**src/rtl/mux_rr_sched.sv**
```systemverilog
// mux_rr_sched: round-robin scheduler that shares one W-bit output mux
// between N requesters. One requester is granted at a time; a grant is cut
// after MAX_HOLD cycles if someone else is waiting, and every grant is
// followed by a single gnt=0 cycle (break-before-make). The granted
// requester's data is registered onto out_data one cycle behind gnt.
//
// Handshake: req[i] is a level; the requester keeps it high while it wants
// service. gnt[i] high means requester i owns the mux this cycle; the data
// it drives appears on out_data (with out_valid=1) one cycle later. There
// is no backpressure: dropping req[i] releases the grant.
//
// Ports:
//   clk       system clock, rising edge
//   rst       asynchronous active-high reset
//   ena       global enable; low freezes every register
//   req       [N-1:0]   per-requester request level
//   data_in   [N*W-1:0] requester data, slice i = data_in[i*W +: W]
//   gnt       [N-1:0]   registered one-hot grant
//   sel       index of current/last granted requester (registered)
//   out_data  [W-1:0]   registered mux output, 0 when not valid
//   out_valid out_data carries granted data
//   busy      high in GRANT and GAP (also serves as FSM activity probe)
module mux_rr_sched #(
  parameter int N        = 4,
  parameter int W        = 2,
  parameter int MAX_HOLD = 4
) (
  input  logic                 clk,
  input  logic                 rst,
  input  logic                 ena,
  input  logic [N-1:0]         req,
  input  logic [N*W-1:0]       data_in,
  output logic [N-1:0]         gnt,
  output logic [$clog2(N)-1:0] sel,
  output logic [W-1:0]         out_data,
  output logic                 out_valid,
  output logic                 busy
);

  localparam int SW = $clog2(N);

  typedef enum logic [1:0] {
    ST_IDLE  = 2'd0,
    ST_GRANT = 2'd1,
    ST_GAP   = 2'd2
  } state_t;

  state_t        state_q, state_d;
  logic [SW-1:0] ptr_q, ptr_d;
  logic [3:0]    hold_q, hold_d;
  logic [N-1:0]  gnt_q, gnt_d;
  logic [SW-1:0] sel_q, sel_d;
  logic [W-1:0]  out_data_q, out_data_d;
  logic          out_valid_q, out_valid_d;

  // Winner search: first requester at or after ptr, wrapping modulo N.
  logic          win_found;
  logic [SW-1:0] win_idx;
  int            scan_idx;

  always_comb begin
    win_found = 1'b0;
    win_idx   = '0;
    scan_idx  = 0;
    for (int k = 0; k < N; k++) begin
      scan_idx = int'(ptr_q) + k;
      if (scan_idx >= N) scan_idx = scan_idx - N;
      if (!win_found && req[scan_idx]) begin
        win_found = 1'b1;
        win_idx   = SW'(scan_idx);
      end
    end
  end

  logic [W-1:0] mux_data;
  logic         others_req;

  assign mux_data   = data_in[sel_q*W +: W];
  // gnt_q is one-hot on sel_q while in GRANT, so masking it leaves the others.
  assign others_req = |(req & ~gnt_q);

  always_comb begin
    state_d     = state_q;
    ptr_d       = ptr_q;
    hold_d      = hold_q;
    gnt_d       = gnt_q;
    sel_d       = sel_q;
    out_data_d  = out_data_q;
    out_valid_d = out_valid_q;

    if (ena) begin
      // Output stage follows the previous cycle's registered grant.
      out_valid_d = |gnt_q;
      out_data_d  = (|gnt_q) ? mux_data : '0;

      case (state_q)
        ST_GRANT: begin
          if (!req[sel_q] || ((hold_q == 4'(MAX_HOLD)) && others_req)) begin
            // ptr moves on entering GAP so the GAP-cycle search already
            // starts after the requester that just finished.
            state_d = ST_GAP;
            gnt_d   = '0;
            ptr_d   = (sel_q == SW'(N - 1)) ? '0 : sel_q + 1'b1;
          end else if (hold_q != 4'(MAX_HOLD)) begin
            hold_d = hold_q + 4'd1;
          end
        end
        default: begin // ST_IDLE and ST_GAP both grant the winner if any
          gnt_d = '0;
          if (win_found) begin
            state_d        = ST_GRANT;
            gnt_d[win_idx] = 1'b1;
            sel_d          = win_idx;
            hold_d         = 4'd1;
          end else begin
            state_d = ST_IDLE;
          end
        end
      endcase
    end
  end

  always_ff @(posedge clk or posedge rst) begin
    if (rst) begin
      state_q     <= ST_IDLE;
      ptr_q       <= '0;
      hold_q      <= '0;
      gnt_q       <= '0;
      sel_q       <= '0;
      out_data_q  <= '0;
      out_valid_q <= 1'b0;
    end else begin
      state_q     <= state_d;
      ptr_q       <= ptr_d;
      hold_q      <= hold_d;
      gnt_q       <= gnt_d;
      sel_q       <= sel_d;
      out_data_q  <= out_data_d;
      out_valid_q <= out_valid_d;
    end
  end

  assign gnt       = gnt_q;
  assign sel       = sel_q;
  assign out_data  = out_data_q;
  assign out_valid = out_valid_q;
  assign busy      = (state_q != ST_IDLE);

endmodule

```
**config.mk**
```make
export PLATFORM = asap7
export DESIGN_NAME = mux_rr_sched
export DESIGN_NICKNAME = d
export VERILOG_FILES = /design/src/rtl/mux_rr_sched.sv
export SDC_FILE = /design/constraint.sdc
export NUM_CORES = 1
export LEC_CHECK = 0
export BUFFER_PORTS_ARGS = -buffer_cell BUFx2_ASAP7_75t_R
export CAP_MARGIN = 20
export CORE_MARGIN = 0.5
export CORE_UTILIZATION = 50
export CORNER = TC
export DETAILED_ROUTE_END_ITERATION = 7
export PLACE_DENSITY = 0.85
export SYNTH_ARGS = -nofsm -noshare
export SYNTH_HDL_FRONTEND = slang
export SYNTH_SLANG_ARGS = --single-unit
export TNS_END_PERCENT = 20
```
**constraint.sdc**
```tcl
# times in ps, capacitances in fF
create_clock -name clk -period 210 [get_ports clk]
set_input_delay 10.5 -clock clk [delete_from_list [all_inputs] [get_ports clk]]
set_output_delay 10.5 -clock clk [all_outputs]
set_load 3 [all_outputs]
```
==> flow_metrics.env, run 1 <==
export IMPL_post_route_util_pct=70.0
export IMPL_ys_ff_latch=17
export IMPL_setup_viol=15
export IMPL_synth_adder_area_share_pct=0
export IMPL_wl_m3_um=224
export IMPL_ant_nets=0
export IMPL_wirelength_m2_um=139
export IMPL_cp_max_fo=8
export IMPL_avgSynthCellArea_um2=0.134
export IMPL_drive_gt1_share_pct=42.4
export IMPL_vias_per_cell=6.11
export IMPL_slowest_stage="DFFASRHQNx1"
export IMPL_hold_class="in2async"
export IMPL_cp_end_kind="flip-flop"
export IMPL_place_hpwl_um=327
export IMPL_ctsLongestPathBuffers=2
export IMPL_dpl_cell_area_um2=24.0
export IMPL_fill_cells=190
export IMPL_regArea_um2=6.44
export IMPL_dieArea_um2=49.1
export IMPL_start_util_pct=51.2
export IMPL_async_flop_share_pct=100
export IMPL_syn_inst=135
export IMPL_crit_chain="BUFx3, INVx2, AOI211x1, AO221x2, AO221x1, AO32x1"
export IMPL_period_needed_ps=254
export IMPL_final_area_um2=24.7
export IMPL_violations="negative setup slack"
export IMPL_yosysMostFrequentCell="INVx1"
export IMPL_path_class="reg2reg"
export IMPL_max_freq_mhz=3940
export IMPL_yosys_area_share_simple_pct=20.7
export IMPL_io_buffers=24
export IMPL_dp_cells=246
export IMPL_die_x_um=7.01
export IMPL_htreeDepth=1
export IMPL_place_gp_congestion=0.491
export IMPL_drt_iter0_drc=43
export IMPL_grt_first_pass_wirelength_um=658
export IMPL_synth_cell_types=33
export IMPL_core_area_um2=35.3
export IMPL_synth_flop_cell="DFFASRHQNx1"
export IMPL_io_pins=25
export IMPL_wl_m4_um=27
export IMPL_num_vias=1552
export IMPL_synth_comb_area_leader="compound AO/OA/AOI/OAI gates"
export IMPL_period_share_pct=121
export IMPL_syn2layout_area_growth_pct=36.8
export IMPL_cp_arrival_ps=294
export IMPL_diodes=0
export IMPL_cts_clk_slew_worst_paths_ps=31
export IMPL_stdcell_count=254
export IMPL_peakVddDrop_v=0.00792
export IMPL_root_buffer="BUFx2"
export IMPL_drc=0
export IMPL_fin_tns_setup_ps=-490
export IMPL_dr_pass1_iters=3
export IMPL_drv_cap=0
export IMPL_fin_skew_ps=4.32
export IMPL_numCtsBuffers=3
export IMPL_cts_tree="done"
export IMPL_cp_start_kind="flip-flop"
export IMPL_slowest_delay_ps=76
export IMPL_synth_xor_area_share_pct=0.888
export IMPL_dp_slack_ps=-47.2
export IMPL_first_global_vias=1524
export IMPL_power_density_nw_per_um2=28200
export IMPL_crit_buf_inv=2
export IMPL_multiInputGateArea_um2=9.54
export IMPL_worstPathRequired_ps=251
export IMPL_yosys_top_cells_count="INVx1 (24), DFFASRHQNx1 (17), AO21x1 (12), NAND2x1 (7)"
export IMPL_yosysWarnings=1
export IMPL_leakagePower_nw=17.9
export IMPL_synth_compound_area_share_pct=31.1
export IMPL_fin_ws_ps=-43.6
export IMPL_grtUsageTotal_pct=10.7
export IMPL_slew_violations=0
export IMPL_worst_pin_slew_ps=147
export IMPL_yosysSeqAreaShare_pct=35.7
export IMPL_die_h_um=7.01
export IMPL_synthesis_area_um2=18.1
export IMPL_synth_top_area_share_pct=35.7
export IMPL_clock_latency_ps=45
export IMPL_yosysTopAreaCell="DFFASRHQNx1"
export IMPL_critical_path_startpoint="sel[0]$_DFFE_PP0P_"
export IMPL_grt_ovfl_total=0
export IMPL_clock_sinks=17
export IMPL_synth_area_leaders="DFFASRHQNx1 (36%), AO21x1 (5.8%), INVx1 (5.8%)"
export IMPL_avgRoutedWirePerCell_um=1.57
export IMPL_path_delay_family="compound AO/OA/AOI/OAI gates"
export IMPL_wirelength_um=400
export IMPL_nNetsFinal=226
export IMPL_rows=22
export IMPL_status="finished, violations left"
export IMPL_hold_violations=0
export IMPL_rsz0062_at_grt="yes"
export IMPL_grt_max_degree=18
export IMPL_slew_headroom_pct=54.1
export IMPL_r2r_start="sel[0]$_DFFE_PP0P_"
==> routing by layer <==
metal / vias up / global-route usage [%] / part of all wire, %
M1: 615 / - / -
M2: 832 / 23.1 / 35
M3: 92 / 23.7 / 56
M4: 13 / 2.13 / 6.8
M5: 0 / 2.90 / 2.0
M6: 0 / 0 / 0
M7: - / 0 / 0
==> area by class of cell <==
class / count / share of cell area (%)
clock buffers: 4 / 1.18
inverters: 24 / 4.31
multi-input cells: 84 / 38.6
flip-flops and latches: 17 / 26.1
well taps: 44 / 5.19
tie cells: 17 / 3.01
repair buffers: 64 / 21.7
==> worst paths after layout <==
check	cells after the start	slack (ps)	end
min	3	12	sel[1]$_DFFE_PP0P_
max in group asynchronous	3	169	state_q[1]$_DFFE_PP0P_
min reg2reg	1	55	out_data[0]$_DFFE_PP0P_
max	6	-44	hold_q[1]$_DFFE_PP0P_
max reg2reg	6	-44	hold_q[1]$_DFFE_PP0P_
min in group clk	5	17	out_data[0]$_DFFE_PP0P_
==> logic make-up after synthesis <==
logic type | count (synthesis)
buf+inv | 33
flops | 17
compound gates | 45
other cells | 1
xor+xnor | 1
simple gates | 38
==> power breakdown <==
| group | leakage (nW) | internal (mW) | switching (mW) |
|---|---|---|---|
| logic | 14.8 | 0.240 | 0.229 |
| registers | 2.82 | 0.145 | 0.0325 |
| clock network | 0.273 | 0.0195 | 0.0304 |
==> worst reg2reg max path: stages, from the launching register on <==
cell,delay (ps)
DFFASRHQNx1,76
BUFx3,29
INVx2,9
AOI211x1,16
AO221x2,53
AO221x1,36
AO32x1,30
==> stage by stage <==
step	total power, mW	hold WS [ps]
after floorplan	0.491	23.7
after global placement	0.624	35.4
after detailed placement	0.636	37.0
after CTS	0.693	13.1
after global routing	0.719	13.5
final	0.696	12.0
==> repair_timing <==
item | in CTS | in global routing
setup buffers | 1 | 0
hold buffers | 3 | 0
pin swaps | 6 | 3
endpoints found under the hold margin | 18 | 0
gates resized for setup | 3 | 2
setup endpoints to repair | 15 | 18
==> placed cells by master (no fill, tap or decap), drive strengths merged, types with 2 or more instances in the layout <==
master and count:
AND2 3, AND3 4, AND4 5, AND5 4
AO21 13, AO221 4, AOI21 4, AOI211 2
AOI22 2, AOI221 3, BUF 68, DFFASRHQN 17
INV 24, NAND2 7, NAND3 2, NOR2 5
OA21 2, OA211 5, OAI21 5, OR2 2
OR3 3, OR4 2, TIEHI 17
==> flip-flops by register name (all words and copies together), names as in the netlist <==
name / flops
state_q: 2
ptr_q: 2
sel: 2
hold_q: 4
gnt: 4
out_valid: 1
out_data: 2
Power figures use the tool's default switching activity.
==> run 2, diff against run 1 <==
Settings changed: CORE_UTILIZATION 50 to 55, CTS_CLUSTER_DIAMETER set to 15, PLACE_DENSITY 0.85 to 0.88.
Clock period 210 ps to 265 ps, I/O delays scaled along.
==> run 2 against run 1 <==
  * The run now ends clean
  * Register-to-register slack gained 48 ps
  * Setup slack improved by 48 ps
  * Final cell count fell by 12%
  * Critical path type unchanged
  * Critical endpoint unchanged
==> flow_metrics.env, run 2 (synthesis results as in run 1) <==
export IMPL_dr_pass1_iters=2
export IMPL_cp_max_fo=8
export IMPL_drv_cap=0
export IMPL_fill_cells=170
export IMPL_status="complete, no violations"
export IMPL_dieArea_um2=45.3
export IMPL_ant_nets=0
export IMPL_htreeDepth=1
export IMPL_cp_end_kind="flip-flop"
export IMPL_power_density_nw_per_um2=22400
export IMPL_slew_headroom_pct=55.6
export IMPL_avgRoutedWirePerCell_um=1.64
export IMPL_hold_class="in2reg"
export IMPL_slew_violations=0
export IMPL_start_util_pct=56.2
export IMPL_hold_violations=0
export IMPL_layout_commonest_cell="BUFx2"
export IMPL_die_h_um=6.73
export IMPL_period_needed_ps=260
export IMPL_cts_tree="done"
export IMPL_fin_tns_setup_ps=0
export IMPL_ctsLongestPathBuffers=2
export IMPL_place_hpwl_um=277
export IMPL_cp_start_kind="flip-flop"
export IMPL_drt_iter0_drc=24
export IMPL_max_freq_mhz=3840
export IMPL_cp_arrival_ps=289
export IMPL_io_pins=25
export IMPL_wirelength_um=367
export IMPL_wl_m4_um=38
export IMPL_root_buffer="BUFx2"
export IMPL_grt_ovfl_total=0
export IMPL_worstPathRequired_ps=293
export IMPL_wirelength_m2_um=124
export IMPL_path_class="reg2reg"
export IMPL_syn2layout_area_growth_pct=22.0
export IMPL_final_area_um2=22.0
export IMPL_setup_viol=0
export IMPL_nNetsFinal=198
export IMPL_diodes=0
export IMPL_grt_first_pass_wirelength_um=588
export IMPL_place_gp_congestion=0.518
export IMPL_worst_pin_slew_ps=142
export IMPL_die_x_um=6.73
export IMPL_final_cell_mix="BUFx2 (30), INVx1 (24), DFFASRHQNx1 (17), TIEHIx1 (17), AO21x1 (12)"
export IMPL_fin_skew_ps=3.76
export IMPL_vias_per_cell=6.47
export IMPL_cts_clk_slew_worst_paths_ps=31
export IMPL_first_global_vias=1367
export IMPL_clock_sinks=17
export IMPL_drc=0
export IMPL_leakagePower_nw=14.0
export IMPL_io_buffers=24
export IMPL_core_area_um2=32.1
export IMPL_rows=21
export IMPL_fin_total_pwr_mw=0.494
export IMPL_period_share_pct=98.2
export IMPL_stdcell_count=224
export IMPL_num_vias=1449
export IMPL_numCtsBuffers=3
export IMPL_rsz0062_at_grt="no"
export IMPL_dp_cells=217
export IMPL_grt_max_degree=18
export IMPL_drive_gt1_share_pct=32.4
export IMPL_post_route_util_pct=68.6
export IMPL_dpl_cell_area_um2=21.5
export IMPL_peakVddDrop_v=0.0116
export IMPL_wl_m3_um=198
export IMPL_clock_latency_ps=45
export IMPL_grtUsageTotal_pct=10.5
==> run 2: cell types whose count changed in the layout (fill, tap and decap cells not counted), sizes merged <==
cell  delta
BUF     -28
==> run 2: layer usage <==
metal  track usage [%]  part of all wire [%]
M2                23.7                    34
M3                23.2                    54
M4                1.95                    10
M5                2.00                   1.4
M6                   0                     0
M7                   0                     0
==> run 2: layout make-up <==
cell class	instances	area, µm²	area share, %
repair buffers	36	2.77	12.6
well taps	42	1.22	5.56
tie cells	17	0.744	3.37
inverters	24	1.05	4.76
multi-input cells	84	9.52	43.2
flip-flops and latches	17	6.44	29.2
clock buffers	4	0.292	1.32
==> run 2: path summary, 6_finish.rpt <==
path | start | end | slack [ps] | cells past startpoint
setup / recovery | sel[0]$_DFFE_PP0P_ | hold_q[1]$_DFFE_PP0P_ | 5 | 5
max in group asynchronous | rst | sel[0]$_DFFE_PP0P_ | 223 | 3
hold / removal | ena | state_q[1]$_DFFE_PP0P_ | 13 | 3
min in group asynchronous | rst | out_valid$_DFFE_PP0P_ | 14 | 3
setup reg to reg | sel[0]$_DFFE_PP0P_ | hold_q[1]$_DFFE_PP0P_ | 5 | 5
hold reg to reg | out_data[1]$_DFFE_PP0P_ | out_data[1]$_DFFE_PP0P_ | 56 | 1
==> run 2: metrics by stage <==
stage	hold WS, ps	setup slack, ps
CTS	11.6	5.56
global placement	49.8	7.95
floorplan	26.4	11.7
finish	12.6	4.71
detailed placement	51.2	-5.03
global route	12.4	2.42
==> run 2: critical path, cell delays in order, from the launching register on <==
cell         delay, ps
DFFASRHQNx1         82
NAND2x1             23
OA21x2              28
AO221x2             48
AO221x1             35
AO32x1              27
==> run 2: timing repair <==
item | in CTS | in global routing
resized for setup | 1 | 0
endpoints found under the hold margin | 15 | 0
setup endpoints to repair | 2 | 1
setup buffers | 0 | 1
hold buffers | 2 | 0
==> run 2: where the power goes <==
part           total, mW  internal [mW]  switching (mW)
clock network     0.0396         0.0154          0.0242
logic              0.305          0.143           0.162
registers          0.150          0.115          0.0345
==> run 3, diff against run 2 <==
Settings changed: CORE_MARGIN 0.5 to 1, RECOVER_POWER set to 25.
==> run 3 against run 2 <==
  * Fmax rose by 1.3%
  * Largest cell class unchanged
  * Hold slack improved by 0.52 ps
  * Final cell count fell by 0.89%
  * Clock power fell by 3%
  * Count of clock-buffer cells in the layout did not move
  * Die area rose by 32%
  * Non-clock buffer count did not move
  * Global-route usage fell by 2.5 points
  * Flip-flop and latch count did not move
  * Total power fell by 0.89%
  * Via count rose by 0.28%
  * First-iteration DRC count rose by 71%
==> flow_metrics.env, run 3 (synthesis results as in run 1) <==
export IMPL_place_hpwl_um=282
export IMPL_fin_skew_ps=3.33
export IMPL_stdcell_count=222
export IMPL_power_density_nw_per_um2=22300
export IMPL_syn2layout_area_growth_pct=21.7
export IMPL_final_area_um2=22.0
export IMPL_grt_max_degree=18
export IMPL_slew_violations=0
export IMPL_die_h_um=7.73
export IMPL_cts_tree="done"
export IMPL_max_freq_mhz=3890
export IMPL_core_area_um2=30.6
export IMPL_final_cell_mix="BUFx2 (30), INVx1 (24), DFFASRHQNx1 (17), TIEHIx1 (17), AO21x1 (12)"
export IMPL_cp_max_fo=8
export IMPL_slowest_delay_ps=64
export IMPL_htreeDepth=1
export IMPL_first_global_vias=1399
export IMPL_grt_first_pass_wirelength_um=612
export IMPL_wl_m3_um=183
export IMPL_hold_violations=0
export IMPL_hold_class="in2reg"
export IMPL_leakagePower_nw=14.0
export IMPL_slew_headroom_pct=54.3
export IMPL_wirelength_m2_um=124
export IMPL_dr_pass1_iters=2
export IMPL_rsz0062_at_grt="no"
export IMPL_avgRoutedWirePerCell_um=1.66
export IMPL_root_buffer="BUFx2"
export IMPL_grtUsageTotal_pct=8.00
export IMPL_layout_commonest_cell="BUFx2"
export IMPL_period_share_pct=96.9
export IMPL_io_buffers=24
export IMPL_post_route_util_pct=71.8
export IMPL_cp_start_kind="flip-flop"
export IMPL_wirelength_um=369
export IMPL_dpl_cell_area_um2=21.4
export IMPL_ant_nets=0
export IMPL_io_pins=25
export IMPL_worst_pin_slew_ps=146
export IMPL_cp_end_kind="flip-flop"
export IMPL_diodes=0
export IMPL_period_needed_ps=257
export IMPL_die_x_um=7.73
export IMPL_wl_m4_um=48
export IMPL_drt_iter0_drc=41
export IMPL_drc=0
export IMPL_rows=20
export IMPL_peakVddDrop_v=0.0118
export IMPL_dieArea_um2=59.8
export IMPL_fin_tns_setup_ps=0
export IMPL_path_class="reg2reg"
export IMPL_cts_clk_slew_worst_paths_ps=29
export IMPL_numCtsBuffers=3
export IMPL_critPathMostFrequentCell="AO221x2"
export IMPL_fin_ws_ps=8.10
export IMPL_dp_cells=215
export IMPL_start_util_pct=59.0
export IMPL_clock_latency_ps=44
export IMPL_drive_gt1_share_pct=32.4
export IMPL_dp_slack_ps=1.67
export IMPL_status="complete, no violations"
export IMPL_num_vias=1453
export IMPL_drv_cap=0
export IMPL_grt_ovfl_total=0
export IMPL_ctsLongestPathBuffers=2
export IMPL_nNetsFinal=198
export IMPL_setup_viol=0
export IMPL_slowest_stage="DFFASRHQNx1"
export IMPL_cp_arrival_ps=284
export IMPL_vias_per_cell=6.55
export IMPL_crit_chain="AO22x1, AO221x2, AO221x2, OAI21x1, AO21x1"
export IMPL_place_gp_congestion=0.522
export IMPL_clock_sinks=17
export IMPL_worstPathRequired_ps=292
==> run 3: area by class of cell <==
| type | count | area, µm² |
|---|---|---|
| sequential | 17 | 6.44 |
| tap | 40 | 1.17 |
| tie | 17 | 0.744 |
| inverter | 24 | 1.05 |
| clock buffer | 4 | 0.292 |
| timing repair buffer | 36 | 2.77 |
| multi-input combinational | 84 | 9.52 |
| fill | 169 | 8.63 |
==> run 3: path summary, 6_finish.rpt <==
kind	from	endpoint	slack (ps)	depth (start not counted)
min reg2reg	out_data[1]$_DFFE_PP0P_	out_data[1]$_DFFE_PP0P_	56	1
max reg2reg	gnt[1]$_DFFE_PP0P_	state_q[0]$_DFFE_PP0P_	8	5
max	gnt[1]$_DFFE_PP0P_	state_q[0]$_DFFE_PP0P_	8	5
min	ena	state_q[1]$_DFFE_PP0P_	13	3
max in group asynchronous	rst	gnt[1]$_DFFE_PP0P_	220	3
min in group asynchronous	rst	out_data[1]$_DFFE_PP0P_	15	3
==> run 3: routing by layer <==
| metal | vias up | GRT usage (%) | part of all wire, % |
|---|---|---|---|
| M7 | - | 0 | 0 |
| M6 | 0 | 0 | 0 |
| M5 | 0 | 2.50 | 3.3 |
| M4 | 13 | 2.59 | 13 |
| M3 | 111 | 16.9 | 50 |
| M2 | 770 | 16.9 | 34 |
| M1 | 559 | - | - |
==> run 3: what timing repair did <==
action | in CTS | in global routing
endpoints found under the hold margin | 9 | 0
hold buffers | 2 | 0
resized for setup | 1 | 0
endpoints found under the setup margin | 2 | 0
setup buffers | 1 | 0
==> run 3: worst max-delay path: cells and delay by family, from the launching register on <==
family,cells,cell delay (ps)
AO/OA/AOI/OAI,5,175
flip-flops,1,64
==> run 3: stage by stage <==
stage | power [mW] | hold WS (ps)
after floorplan | 0.388 | 26.4
after global placement | 0.441 | 49.9
after detailed placement | 0.446 | 50.2
after CTS | 0.489 | 12.6
after global routing | 0.508 | 13.1
final | 0.490 | 13.1
==> run 3: where the power goes <==
group / switching (mW) / total, mW / internal [mW]
clock network: 0.0229 / 0.0383 / 0.0154
registers: 0.0337 / 0.149 / 0.115
logic: 0.160 / 0.302 / 0.143
total: 0.216 / 0.490 / 0.273
